[src/rtl/uart_rx_deserializer.sv]
// Oversampled UART receiver: 2-of-3 majority sampling per bit, optional parity,
// and registered one-cycle DATA_VALID / PAR_ERR / STP_ERR strobes at frame end.
module uart_rx_deserializer #(
    parameter int DATA_WIDTH = 8,
    parameter int PRESCALE_W = 6
) (
    input  logic                  CLK,
    input  logic                  RST_N,
    input  logic                  RX_IN,
    input  logic [PRESCALE_W-1:0] PRESCALE,
    input  logic                  PAR_EN,
    input  logic                  PAR_TYP,
    output logic [DATA_WIDTH-1:0] P_DATA,
    output logic                  DATA_VALID,
    output logic                  PAR_ERR,
    output logic                  STP_ERR,
    output logic [2:0]            dbg_state
);

    localparam int BIT_W = $clog2(DATA_WIDTH + 3);
    localparam logic [PRESCALE_W-1:0] ONE = PRESCALE_W'(1);
    localparam logic [PRESCALE_W-1:0] TWO = PRESCALE_W'(2);
    localparam logic [BIT_W-1:0] LAST_DATA_BIT = BIT_W'(DATA_WIDTH);

    typedef enum logic [2:0] {
        S_IDLE   = 3'd0,
        S_START  = 3'd1,
        S_DATA   = 3'd2,
        S_PARITY = 3'd3,
        S_STOP   = 3'd4
    } state_e;

    state_e                state_q,      state_d;
    logic [PRESCALE_W-1:0] edge_cnt_q,   edge_cnt_d;
    logic [BIT_W-1:0]      bit_cnt_q,    bit_cnt_d;
    logic [PRESCALE_W-1:0] prescale_q,   prescale_d;
    logic                  par_en_q,     par_en_d;
    logic                  par_typ_q,    par_typ_d;
    logic [2:0]            sample_q,     sample_d;
    logic                  bit_q,        bit_d;
    logic                  par_bad_q,    par_bad_d;
    logic [DATA_WIDTH-1:0] shift_q,      shift_d;
    logic [DATA_WIDTH-1:0] p_data_q,     p_data_d;
    logic                  data_valid_q, data_valid_d;
    logic                  par_err_q,    par_err_d;
    logic                  stp_err_q,    stp_err_d;

    logic [PRESCALE_W-1:0] half;
    logic                  sample_point;
    logic                  decide_point;
    logic                  bit_end;
    logic                  majority;

    // Timing within a bit is derived from the PRESCALE latched at start detection.
    assign half         = prescale_q >> 1;
    assign sample_point = (edge_cnt_q == half - ONE) || (edge_cnt_q == half) ||
                          (edge_cnt_q == half + ONE);
    assign decide_point = (edge_cnt_q == half + TWO);
    assign bit_end      = (edge_cnt_q == prescale_q - ONE);
    assign majority     = (sample_q[0] & sample_q[1]) | (sample_q[0] & sample_q[2]) |
                          (sample_q[1] & sample_q[2]);

    always_comb begin
        state_d      = state_q;
        edge_cnt_d   = edge_cnt_q;
        bit_cnt_d    = bit_cnt_q;
        prescale_d   = prescale_q;
        par_en_d     = par_en_q;
        par_typ_d    = par_typ_q;
        sample_d     = sample_q;
        bit_d        = bit_q;
        par_bad_d    = par_bad_q;
        shift_d      = shift_q;
        p_data_d     = p_data_q;
        data_valid_d = 1'b0;
        par_err_d    = 1'b0;
        stp_err_d    = 1'b0;

        if (state_q == S_IDLE) begin
            edge_cnt_d = '0;
            bit_cnt_d  = '0;
            // The detecting cycle is edge 0 of the start bit, so the count resumes at 1.
            if (!RX_IN) begin
                state_d    = S_START;
                edge_cnt_d = ONE;
                prescale_d = PRESCALE;
                par_en_d   = PAR_EN;
                par_typ_d  = PAR_TYP;
                par_bad_d  = 1'b0;
            end
        end else begin
            edge_cnt_d = bit_end ? '0 : edge_cnt_q + ONE;
            if (bit_end) begin
                bit_cnt_d = bit_cnt_q + BIT_W'(1);
            end
            if (sample_point) begin
                sample_d = {sample_q[1:0], RX_IN};
            end
            if (decide_point) begin
                bit_d = majority;
            end

            case (state_q)
                S_START: begin
                    if (decide_point && majority) begin
                        state_d    = S_IDLE;
                        edge_cnt_d = '0;
                        bit_cnt_d  = '0;
                    end else if (bit_end) begin
                        state_d = S_DATA;
                    end
                end
                S_DATA: begin
                    if (decide_point) begin
                        shift_d = {majority, shift_q[DATA_WIDTH-1:1]};
                    end
                    if (bit_end && (bit_cnt_q == LAST_DATA_BIT)) begin
                        state_d = par_en_q ? S_PARITY : S_STOP;
                    end
                end
                S_PARITY: begin
                    if (decide_point) begin
                        par_bad_d = majority ^ (^shift_q) ^ par_typ_q;
                    end
                    if (bit_end) begin
                        state_d = S_STOP;
                    end
                end
                S_STOP: begin
                    // Returning to IDLE lets a start bit on the very next cycle be caught.
                    if (bit_end) begin
                        state_d   = S_IDLE;
                        bit_cnt_d = '0;
                        stp_err_d = ~bit_q;
                        par_err_d = par_en_q & par_bad_q;
                        if (bit_q && !(par_en_q && par_bad_q)) begin
                            p_data_d     = shift_q;
                            data_valid_d = 1'b1;
                        end
                    end
                end
                default: begin
                    state_d = S_IDLE;
                end
            endcase
        end
    end

    always_ff @(posedge CLK or negedge RST_N) begin
        if (!RST_N) begin
            state_q      <= S_IDLE;
            edge_cnt_q   <= '0;
            bit_cnt_q    <= '0;
            prescale_q   <= '0;
            par_en_q     <= 1'b0;
            par_typ_q    <= 1'b0;
            sample_q     <= '0;
            bit_q        <= 1'b0;
            par_bad_q    <= 1'b0;
            shift_q      <= '0;
            p_data_q     <= '0;
            data_valid_q <= 1'b0;
            par_err_q    <= 1'b0;
            stp_err_q    <= 1'b0;
        end else begin
            state_q      <= state_d;
            edge_cnt_q   <= edge_cnt_d;
            bit_cnt_q    <= bit_cnt_d;
            prescale_q   <= prescale_d;
            par_en_q     <= par_en_d;
            par_typ_q    <= par_typ_d;
            sample_q     <= sample_d;
            bit_q        <= bit_d;
            par_bad_q    <= par_bad_d;
            shift_q      <= shift_d;
            p_data_q     <= p_data_d;
            data_valid_q <= data_valid_d;
            par_err_q    <= par_err_d;
            stp_err_q    <= stp_err_d;
        end
    end

    assign P_DATA     = p_data_q;
    assign DATA_VALID = data_valid_q;
    assign PAR_ERR    = par_err_q;
    assign STP_ERR    = stp_err_q;
    assign dbg_state  = state_q;

endmodule
[config.mk]
export PLATFORM = asap7
export DESIGN_NAME = uart_rx_deserializer
export DESIGN_NICKNAME = d
export VERILOG_FILES = /design/src/rtl/uart_rx_deserializer.sv
export SDC_FILE = /design/constraint.sdc
export NUM_CORES = 1
export LEC_CHECK = 0
export ABC_AREA = 1
export BUFFER_PORTS_ARGS = -buffer_cell BUFx4_ASAP7_75t_R
export CORE_ASPECT_RATIO = 0.7
export CORE_MARGIN = 1
export CORE_UTILIZATION = 50
export CORNER = TC
export DETAILED_ROUTE_END_ITERATION = 10
export GPL_TIMING_DRIVEN = 0
export PLACE_DENSITY = 0.81
export SKIP_CTS_REPAIR_TIMING = 1
export SLEW_MARGIN = 40
export SYNTH_ARGS = -nofsm -noshare
export SYNTH_HDL_FRONTEND = slang
export SYNTH_SLANG_ARGS = --single-unit
export TNS_END_PERCENT = 30
[constraint.sdc]
# times in ps, capacitances in fF
create_clock -name CLK -period 296 [get_ports CLK]
set_input_delay 29.6 -clock CLK [delete_from_list [all_inputs] [get_ports CLK]]
set_output_delay 29.6 -clock CLK [all_outputs]
set_load 2 [all_outputs]
Word level (Yosys, flattened, before mapping)

Index checks and enable logic that the tools add are counted.

$add $sub $neg: 6
Equality and inequality tests: 15
Multiplexer cells: 33
Bitwise logic cells: 11
Reduce and logical (&&, ||, !) cells: 18

Operators with widths:

| operator              | number |
|---|---|
| $eq A6 B6 Y1          | 4 |
| $mux W3               | 8 |
| $mux W6               | 4 |
| $mux W4               | 4 |
| $mux W1               | 15 |
| $pmux W3 S4           | 1 |
| $ne A3 B3 Y1 const B  | 3 |
| $pmux W4 S2           | 1 |
| $reduce_xor A8 Y1     | 1 |
| $add A5 B1 Y6 const B | 1 |
| $add A5 B2 Y6 const B | 1 |
| $add A6 B1 Y6 const B | 1 |
| $eq A3 B2 Y1 const B  | 2 |
| $eq A6 B5 Y1          | 1 |
| $reduce_and A2 Y1     | 3 |
| $reduce_and A3 Y1     | 2 |
| $sub A5 B1 Y6 const B | 1 |
| $sub A6 B1 Y6 const B | 1 |
| $reduce_and A5 Y1     | 1 |
| $add A4 B1 Y4 const B | 1 |
| $and A1 B1 Y1         | 4 |
| $eq A4 B4 Y1 const B  | 1 |
| $logic_and A1 B1 Y1   | 4 |
| $ne A4 B4 Y1 const B  | 1 |
| 11 further kinds      | 17 |

Register bits: 45
Output and inout port bits: 14

Depth between registers and ports, before layout

Gate-level depths: netlist of the first run.

Depth after elaboration: 8
Gate-level depth with buffers: 12

Least setup slack after synthesis of the first run

No wires, ideal clock.

Path kind: reg2reg
Start: register prescale_q[1]
End: register p_data_q[5], in the netlist P_DATA[5]
Library setup time: 18.8 ps
Data arrival time: 314.4 ps
Data required time: 277.2 ps
Setup slack: -37.1 ps
Cell stages (with the launch flop): 13
Buffers on the path: 2
Clock period less this slack: 333.1 ps
Cell sequence: DFFASRHQNx1 -> BUFx6f -> AOI21x1 -> INVx1 -> NAND3x1 -> INVx1 -> OAI21x1 -> NOR2x1 -> NAND2x2 -> NOR3x2 -> BUFx12f -> NOR2x1 -> AO21x2

Cells in the longest elaborated chain, start to end: 3

Ends and longest elaborated chain:

| item                               | line | RTL |
|---|---|---|
| start, declared                    | 36   | `logic [PRESCALE_W-1:0] prescale_q, prescale_d;` |
| start signal, assigned             | 169  | `prescale_q <= prescale_d;` |
| $sub A6 B1 Y6                      | 59   | `assign bit_end = (edge_cnt_q == prescale_q - ONE);` |
| $eq A6 B6 Y1                       | 59   |  |
| $reduce_and A4 Y1 (no source line) | n/a  |  |
| end signal, assigned               | 176  | `p_data_q <= p_data_d;` |
| end, declared                      | 43   | `logic [DATA_WIDTH-1:0] p_data_q, p_data_d;` |

Every way passes these cells.
A chain may end at the register's enable or synchronous reset.

Final worst setup path of the first run

Start: register prescale_q[1]
End: register p_data_q[1], in the netlist P_DATA[1]

The elaborated chain is that of the path after synthesis.

==> flow_summary_export.csv, run 1 <==
group,metric,value,unit
logic_synthesis,synth_area_leaders,"DFFASRHQNx1, XOR2x2, NOR2x1",
route,drcViolationCount,0,
clock_tree,clkTransAtPathRegs,31,ps
logic_synthesis,ys.warnings.count,1,
timing,rsz0062_at_grt,"true",
grt,m2_usage,19.7,%
logic_synthesis,avgSynthCellArea,0.131,µm²
timing,finalMaxSlewViolations,0,
logic_synthesis,synth_largest_area_cell,"DFFASRHQNx1",
worst_setup_path,start_kind,"register",
layout,drive_gt1_share,28.7,%
timing,finalClockSkew,4.90,ps
clock_tree,root_buffer,"BUFx4",
timing,slew_headroom,62.7,%
worst_hold_path,hp-class,"input pin to asynchronous set/reset pin",
grt,use_m3,13.9,%
die,core,89.6,µm²
worst_setup_path,worstPathMaxFanout,7,
die,dieArea,135,µm²
route,wl,819,µm
timing,fmax,2930,MHz
grt,grt_pass1_vias,2789,
logic_synthesis,yosysUniqueCellTypes,33,
route,routed_via_density,6.22,
run,cap_viol_max_count,0,
route,firstDrtPassIters,3,
grt,grt_pass1_wl,1310,µm
die,io_pins,25,
grt,grt_start_max_net_pins,46,
layout,syn_to_final_growth,20.5,%
clock_tree,numCtsBuffers,5,
route,first_iter_violations,30,
status,violations,"hold timing, setup timing",
layout,nNetsFinal,459,
status,status,"finished with violations",
placement,dpl.hpwl,635,µm
layout,num_antenna_cells,0,
pwr,power.density,20000,nW/µm²
die,die_height,10.0,µm
clock_tree,clock_latency,60,ps
grt,gr-total-overflow,0,
worst_setup_path,cp_slowest_cell,"DFFASRHQNx1",
logic_synthesis,synth_seq_cells,45,
route,ant_nets,0,
clock_tree,cts.sinks,45,
die,die_x,13.5,µm
timing,tns,-801,ps
worst_setup_path,max_stage_delay,83,ps
timing,tightest_slew,119,ps
pwr,ir_worst_vdd,0.00521,V
timing,setup-violations-final,28,
layout,multi_input_area,25.1,µm²
die,core.rowCount,29,
logic_synthesis,syn-cell-area,46.2,µm²
worst_setup_path,arrival,385,ps
grt,busiest_layer,"M2",
clock_tree,cts_tree,"done",
logic_synthesis,netlist.area_leader.share,36.9,%
timing,fin_crit_sh,115,%
route,wire_per_inst,1.62,µm
logic_synthesis,yosysSeqAreaShare,36.9,%
worst_setup_path,crit_type,"register to register",
placement,pre_cts_slack,-56.6,ps
timing,setup_slack,-45.3,ps
grt,grtUsagem4,2.08,%
grt,track_usage,7.62,%
pwr,power.leakage,0.0436,µW
clock_tree,clock_path_buffers,2,
worst_setup_path,crit_required,340,ps
logic_synthesis,synthCells,352,
layout,n_fill_cell,467,
worst_setup_path,end_kind,"register",
placement,io_buffers,24,
timing,finalHoldViolCount,7,
placement,gp_congestion,0.564,
clock_tree,htree_levels,2,
route,num_vias,3155,
worst_setup_path,crit_chain,"BUFx3 > XOR2x2 > NAND2x1 > OAI21x1 > OAI21x1 > NOR2x1 > NAND2x2 > NOR3x2 > BUFx3 > NOR2x1 > AO21x2",
timing,min_period,341,ps
timing,hold_ws,-0.389,ps
layout,register_area,17.1,µm²
die,start_util,51.5,%
## cell type report
| cell class | instances | area share [%] |
|---|---|---|
| Inverter | 66 | 5.32 |
| Sequential cell | 45 | 30.7 |
| Timing Repair Buffer | 45 | 7.91 |
| Tap cell | 58 | 3.04 |
| Clock buffer | 5 | 0.917 |
| Multi-Input combinational cell | 229 | 45.2 |
| Clock inverter | 3 | 0.917 |
| Tie cell | 45 | 3.54 |
| Buffer | 11 | 2.52 |
## layout by cell type (no fill, tap or decap)
cell	instances
INVx1	61
DFFASRHQNx1	45
TIEHIx1	45
NAND2x1	35
NOR2x1	35
BUFx4	30
AND3x1	27
AO21x1	26
XOR2x2	22
OAI21x1	17
BUFx3	16
AOI21x1	13
AND2x2	8
AO21x2	8
BUFx2	7
XNOR2x2	6
NOR3x1	6
INVx2	5
BUFx6f	5
OA21x2	4
NOR2x2	4
NAND3x1	3
NAND2x2	2
XOR2x1	2
OAI22x1	2
MAJx2	1
BUFx12	1
NAND3x2	1
AND2x4	1
OR3x1	1
OR4x1	1
NOR3x2	1
BUFx12f	1
AND4x1	1
OA211x2	1
AO31x2	1
CKINVDCx5p33	1
INVx5	1
INVx4	1
BUFx4f	1
## through the flow
step | instances | instance area (µm²) | util [%] | total power (µW)
4_1_cts | 486 | 53.3 | 59.5 | 1070
6_report | 507 | 55.6 | 62.1 | 1110
3_3_place_gp | 478 | 52.3 | 58.4 | 953
3_5_place_dp | 478 | 52.3 | 58.4 | 964
5_1_grt | 507 | 55.6 | 62.1 | 1160
2_1_floorplan | 396 | 48.2 | - | 885
## cells by family after synthesis
group           after synthesis  synth area share (%)
compound gates               72                  16.5
xor+xnor                     30                  10.5
fa+ha+maj                     1                 0.284
buf+inv                      77                  9.06
flops                        45                  36.9
other cells                   1                0.0947
simple gates                126                  26.6
## final timing paths
| path | start | to | slack (ps) | cells after the start |
|---|---|---|---|---|
| worst max-delay path | prescale_q[1] | P_DATA[1] | -45 | 11 |
| worst min-delay path | RST_N | sample_q[0] | -0.4 | 2 |
| worst max register to register | prescale_q[1] | P_DATA[1] | -45 | 11 |
| worst min register to register | bit_q | STP_ERR | 70 | 1 |
| max in group asynchronous | RST_N | P_DATA[3] | 260 | 2 |
| min in group CLK | PRESCALE[4] | prescale_q[4] | 5 | 3 |
## Yosys cell counts (all sizes together)
| library cell | n |
|---|---|
| AND2 | 9 |
| AND3 | 27 |
| AND4 | 1 |
| AO21 | 34 |
| AO31 | 1 |
| AOI21 | 13 |
| BUF | 11 |
| DFFASRHQN | 45 |
| INV | 66 |
| MAJ | 1 |
| NAND2 | 37 |
| NAND3 | 4 |
| NOR2 | 39 |
| NOR3 | 7 |
| OA21 | 4 |
| OA211 | 1 |
| OAI21 | 17 |
| OAI22 | 2 |
| OR3 | 1 |
| OR4 | 1 |
| TIEHI | 1 |
| XNOR2 | 6 |
| XOR2 | 24 |
## report_power, final
| group | internal (µW) | switching, µW |
|---|---|---|
| registers | 191 | 43.1 |
| logic | 353 | 421 |
| clock network | 37.2 | 67.9 |
| total | 582 | 532 |
## worst max-delay path: cells and delay by family, from the launching register on
family                 cells  cell delay (ps)
XOR/XNOR                   1               32
AO/OA/AOI/OAI              3               44
AND/OR/NAND/NOR            5              104
buffers and inverters      2               58
flip-flops                 1               83
## flip-flops by register name, summed over array words and instances (netlist names), 3 cells and up
register and count:
bit_cnt_q 4, dbg_state 3, edge_cnt_q 6, P_DATA 8, sample_q 3, shift_q 8
prescale_q 6
## layer usage
layer  part of all wire, %  wire (µm)
M7                       0          0
M2                      41        339
M4                      10         85
M6                       0          0
M5                     2.0         16
M3                      46        378
Power figures use the tool's default switching activity.
==> run 2: changes to the inputs <==
--- a/config.mk
+++ b/config.mk
@@ -9,11 +9,11 @@
 export BUFFER_PORTS_ARGS = -buffer_cell BUFx4_ASAP7_75t_R
 export CORE_ASPECT_RATIO = 0.7
 export CORE_MARGIN = 1
-export CORE_UTILIZATION = 50
+export CORE_UTILIZATION = 30
 export CORNER = TC
 export DETAILED_ROUTE_END_ITERATION = 10
 export GPL_TIMING_DRIVEN = 0
-export PLACE_DENSITY = 0.81
+export PLACE_DENSITY = 0.57
 export SKIP_CTS_REPAIR_TIMING = 1
 export SLEW_MARGIN = 40
 export SYNTH_ARGS = -nofsm -noshare
==> run 2 against run 1 <==
Against the previous run: the flow finishes with violations (setup timing); global-route usage down 2.5 points; via count down 0.95%; first-iteration DRC count up 53%; worst hold slack better by 4.6 ps; die area up 54%; largest power group unchanged.
==> flow_summary_export.csv, run 2 (synthesis results as in run 1) <==
group,metric,value,unit
status,status,"finished with violations",
status,violations,"setup timing",
route,routed_via_density,5.86,
die,core,152,µm²
route,num_vias,3125,
worst_setup_path,r2r-end,"P_DATA[4]",
worst_setup_path,r2r-start,"prescale_q[1]",
timing,finalMaxSlewViolations,0,
worst_setup_path,crit_type,"register to register",
worst_setup_path,end_kind,"register",
route,ant_nets,0,
pwr,ir_worst_vdd,0.00506,V
route,drcViolationCount,0,
layout,final_common_cell,"INVx1",
pwr,internal_power,605,µW
worst_setup_path,start_kind,"register",
placement,pre_cts_slack,-69.5,ps
clock_tree,root_buffer,"BUFx4",
timing,slew_headroom,66.5,%
grt,grt_start_max_net_pins,46,
layout,multi_input_area,25.3,µm²
clock_tree,cts_tree,"done",
placement,gp_congestion,0.549,
worst_setup_path,crit_required,340,ps
timing,finalHoldViolCount,0,
die,start_util,30.4,%
clock_tree,clock_latency,61,ps
route,wl,864,µm
placement,dpl.hpwl,656,µm
timing,tns,-1014,ps
route,firstDrtPassIters,4,
layout,nNetsFinal,467,
route,first_iter_violations,46,
die,dieArea,208,µm²
placement,io_buffers,24,
pwr,pwr-share-seq,20.2,%
pwr,p_switching,547,µW
grt,grt_pass1_wl,1360,µm
pwr,clkPwrFrac,9.7,%
worst_hold_path,hp-class,"input pin to register",
layout,n_fill_cell,741,
die,io_pins,25,
layout,final_cell_mix,"INVx1, DFFASRHQNx1, TIEHIx1, NOR2x1, NAND2x1",
worst_setup_path,arrival,386,ps
timing,rsz0062_at_grt,"true",
pwr,combPwrFrac,70.2,%
timing,min_period,342,ps
clock_tree,numCtsBuffers,5,
worst_setup_path,rr_worst_depth,11,
die,die_x,16.8,µm
die,die_height,12.4,µm
layout,drive_gt1_share,30.0,%
clock_tree,cts.sinks,45,
timing,finalClockSkew,4.25,ps
layout,syn_to_final_growth,23.8,%
run,cap_viol_max_count,0,
route,wire_per_inst,1.62,µm
clock_tree,clock_path_buffers,2,
timing,fin_crit_sh,115,%
die,core.rowCount,38,
grt,gr-total-overflow,0,
timing,setup_slack,-45.7,ps
layout,register_area,17.1,µm²
worst_setup_path,r2r_setup_slack,-46,ps
worst_setup_path,crit_end,"P_DATA[4]",
clock_tree,clkTransAtPathRegs,31,ps
timing,fmax,2930,MHz
pwr,p_sw_share,47.5,%
timing,setup-violations-final,36,
layout,num_antenna_cells,0,
worst_setup_path,worstPathMaxFanout,6,
pwr,power.density,20100,nW/µm²
pwr,power.leakage,0.0450,µW
grt,track_usage,5.13,%
timing,tightest_slew,107,ps
grt,grt_pass1_vias,2749,
worst_setup_path,critPathLaunch,"prescale_q[1]",
clock_tree,htree_levels,2,
-- run 2: cell count changes in the layout (fill, tap and decap cells not counted), moves of 2 or more --
cell	previous run	this run
BUFx6f	5	8
INVx2	5	3
INVx1	61	63
NAND2x2	2	4
BUFx3	16	20
INVx6	0	2
NAND2x1	35	33
BUFx2	7	9
-- run 2: final cells by class --
type                    count  share of cell area [%]
tie cells                  45                    3.44
clock inverters             3                    1.02
clock buffers               5                   0.892
inverters                  66                    5.12
flip-flops and latches     45                    29.8
plain buffers              11                    2.45
well taps                  76                    3.87
multi-input cells         229                    44.3
repair buffers             53                    9.13
-- run 2: critical path, cell delays in order, from the launching register on --
cell and delay [ps]:
DFFASRHQNx1 83, BUFx3 30, XOR2x2 32, NAND2x1 16, OAI21x1 15, OAI21x1 12, NOR2x1 19, NAND2x2 28
NOR3x2 30, BUFx6f 28, NOR2x1 10, AO21x2 17
-- run 2: worst min path at each step --
stage | start | end | slack [ps] | cells past startpoint
finish | PRESCALE[5] | prescale_q[5] | 4 | 3
global route | PRESCALE[5] | prescale_q[5] | 0.9 | 3
detailed placement | RST_N | edge_cnt_q[4] | 55 | 1
global placement | RST_N | edge_cnt_q[4] | 55 | 1
CTS | RST_N | edge_cnt_q[4] | -17 | 1
floorplan | RST_N | DATA_VALID | 8 | 0
-- run 2: stage by stage --
stage	power, µW	utilization (%)	hold slack [ps]	area [µm²]	cells
6_report	1150	37.7	4.21	57.2	533
5_1_grt	1210	37.7	0.881	57.2	533
4_1_cts	1080	35.5	-17.3	53.9	504
3_5_place_dp	967	34.8	55.1	52.9	496
3_3_place_gp	960	34.8	55.0	52.9	496
2_1_floorplan	885	-	8.44	48.2	396
-- run 2: layer usage --
layer  vias up  GRT usage (%)  routed length [µm]
M3         118           8.59                 372
M7           -              0                   0
M1        1255              -                   -
M6           0              0                   0
M4          20           1.22                  60
M5           0           1.65                  20
M2        1732           13.8                 410
-- run 2: power groups by stage --
stage	clock, µW	sequential, µW	combinational [µW]
global placement	0	242	718
detailed placement	0	242	724
floorplan	0	237	649
CTS	115	238	726
global route	121	236	852
finish	111	232	809
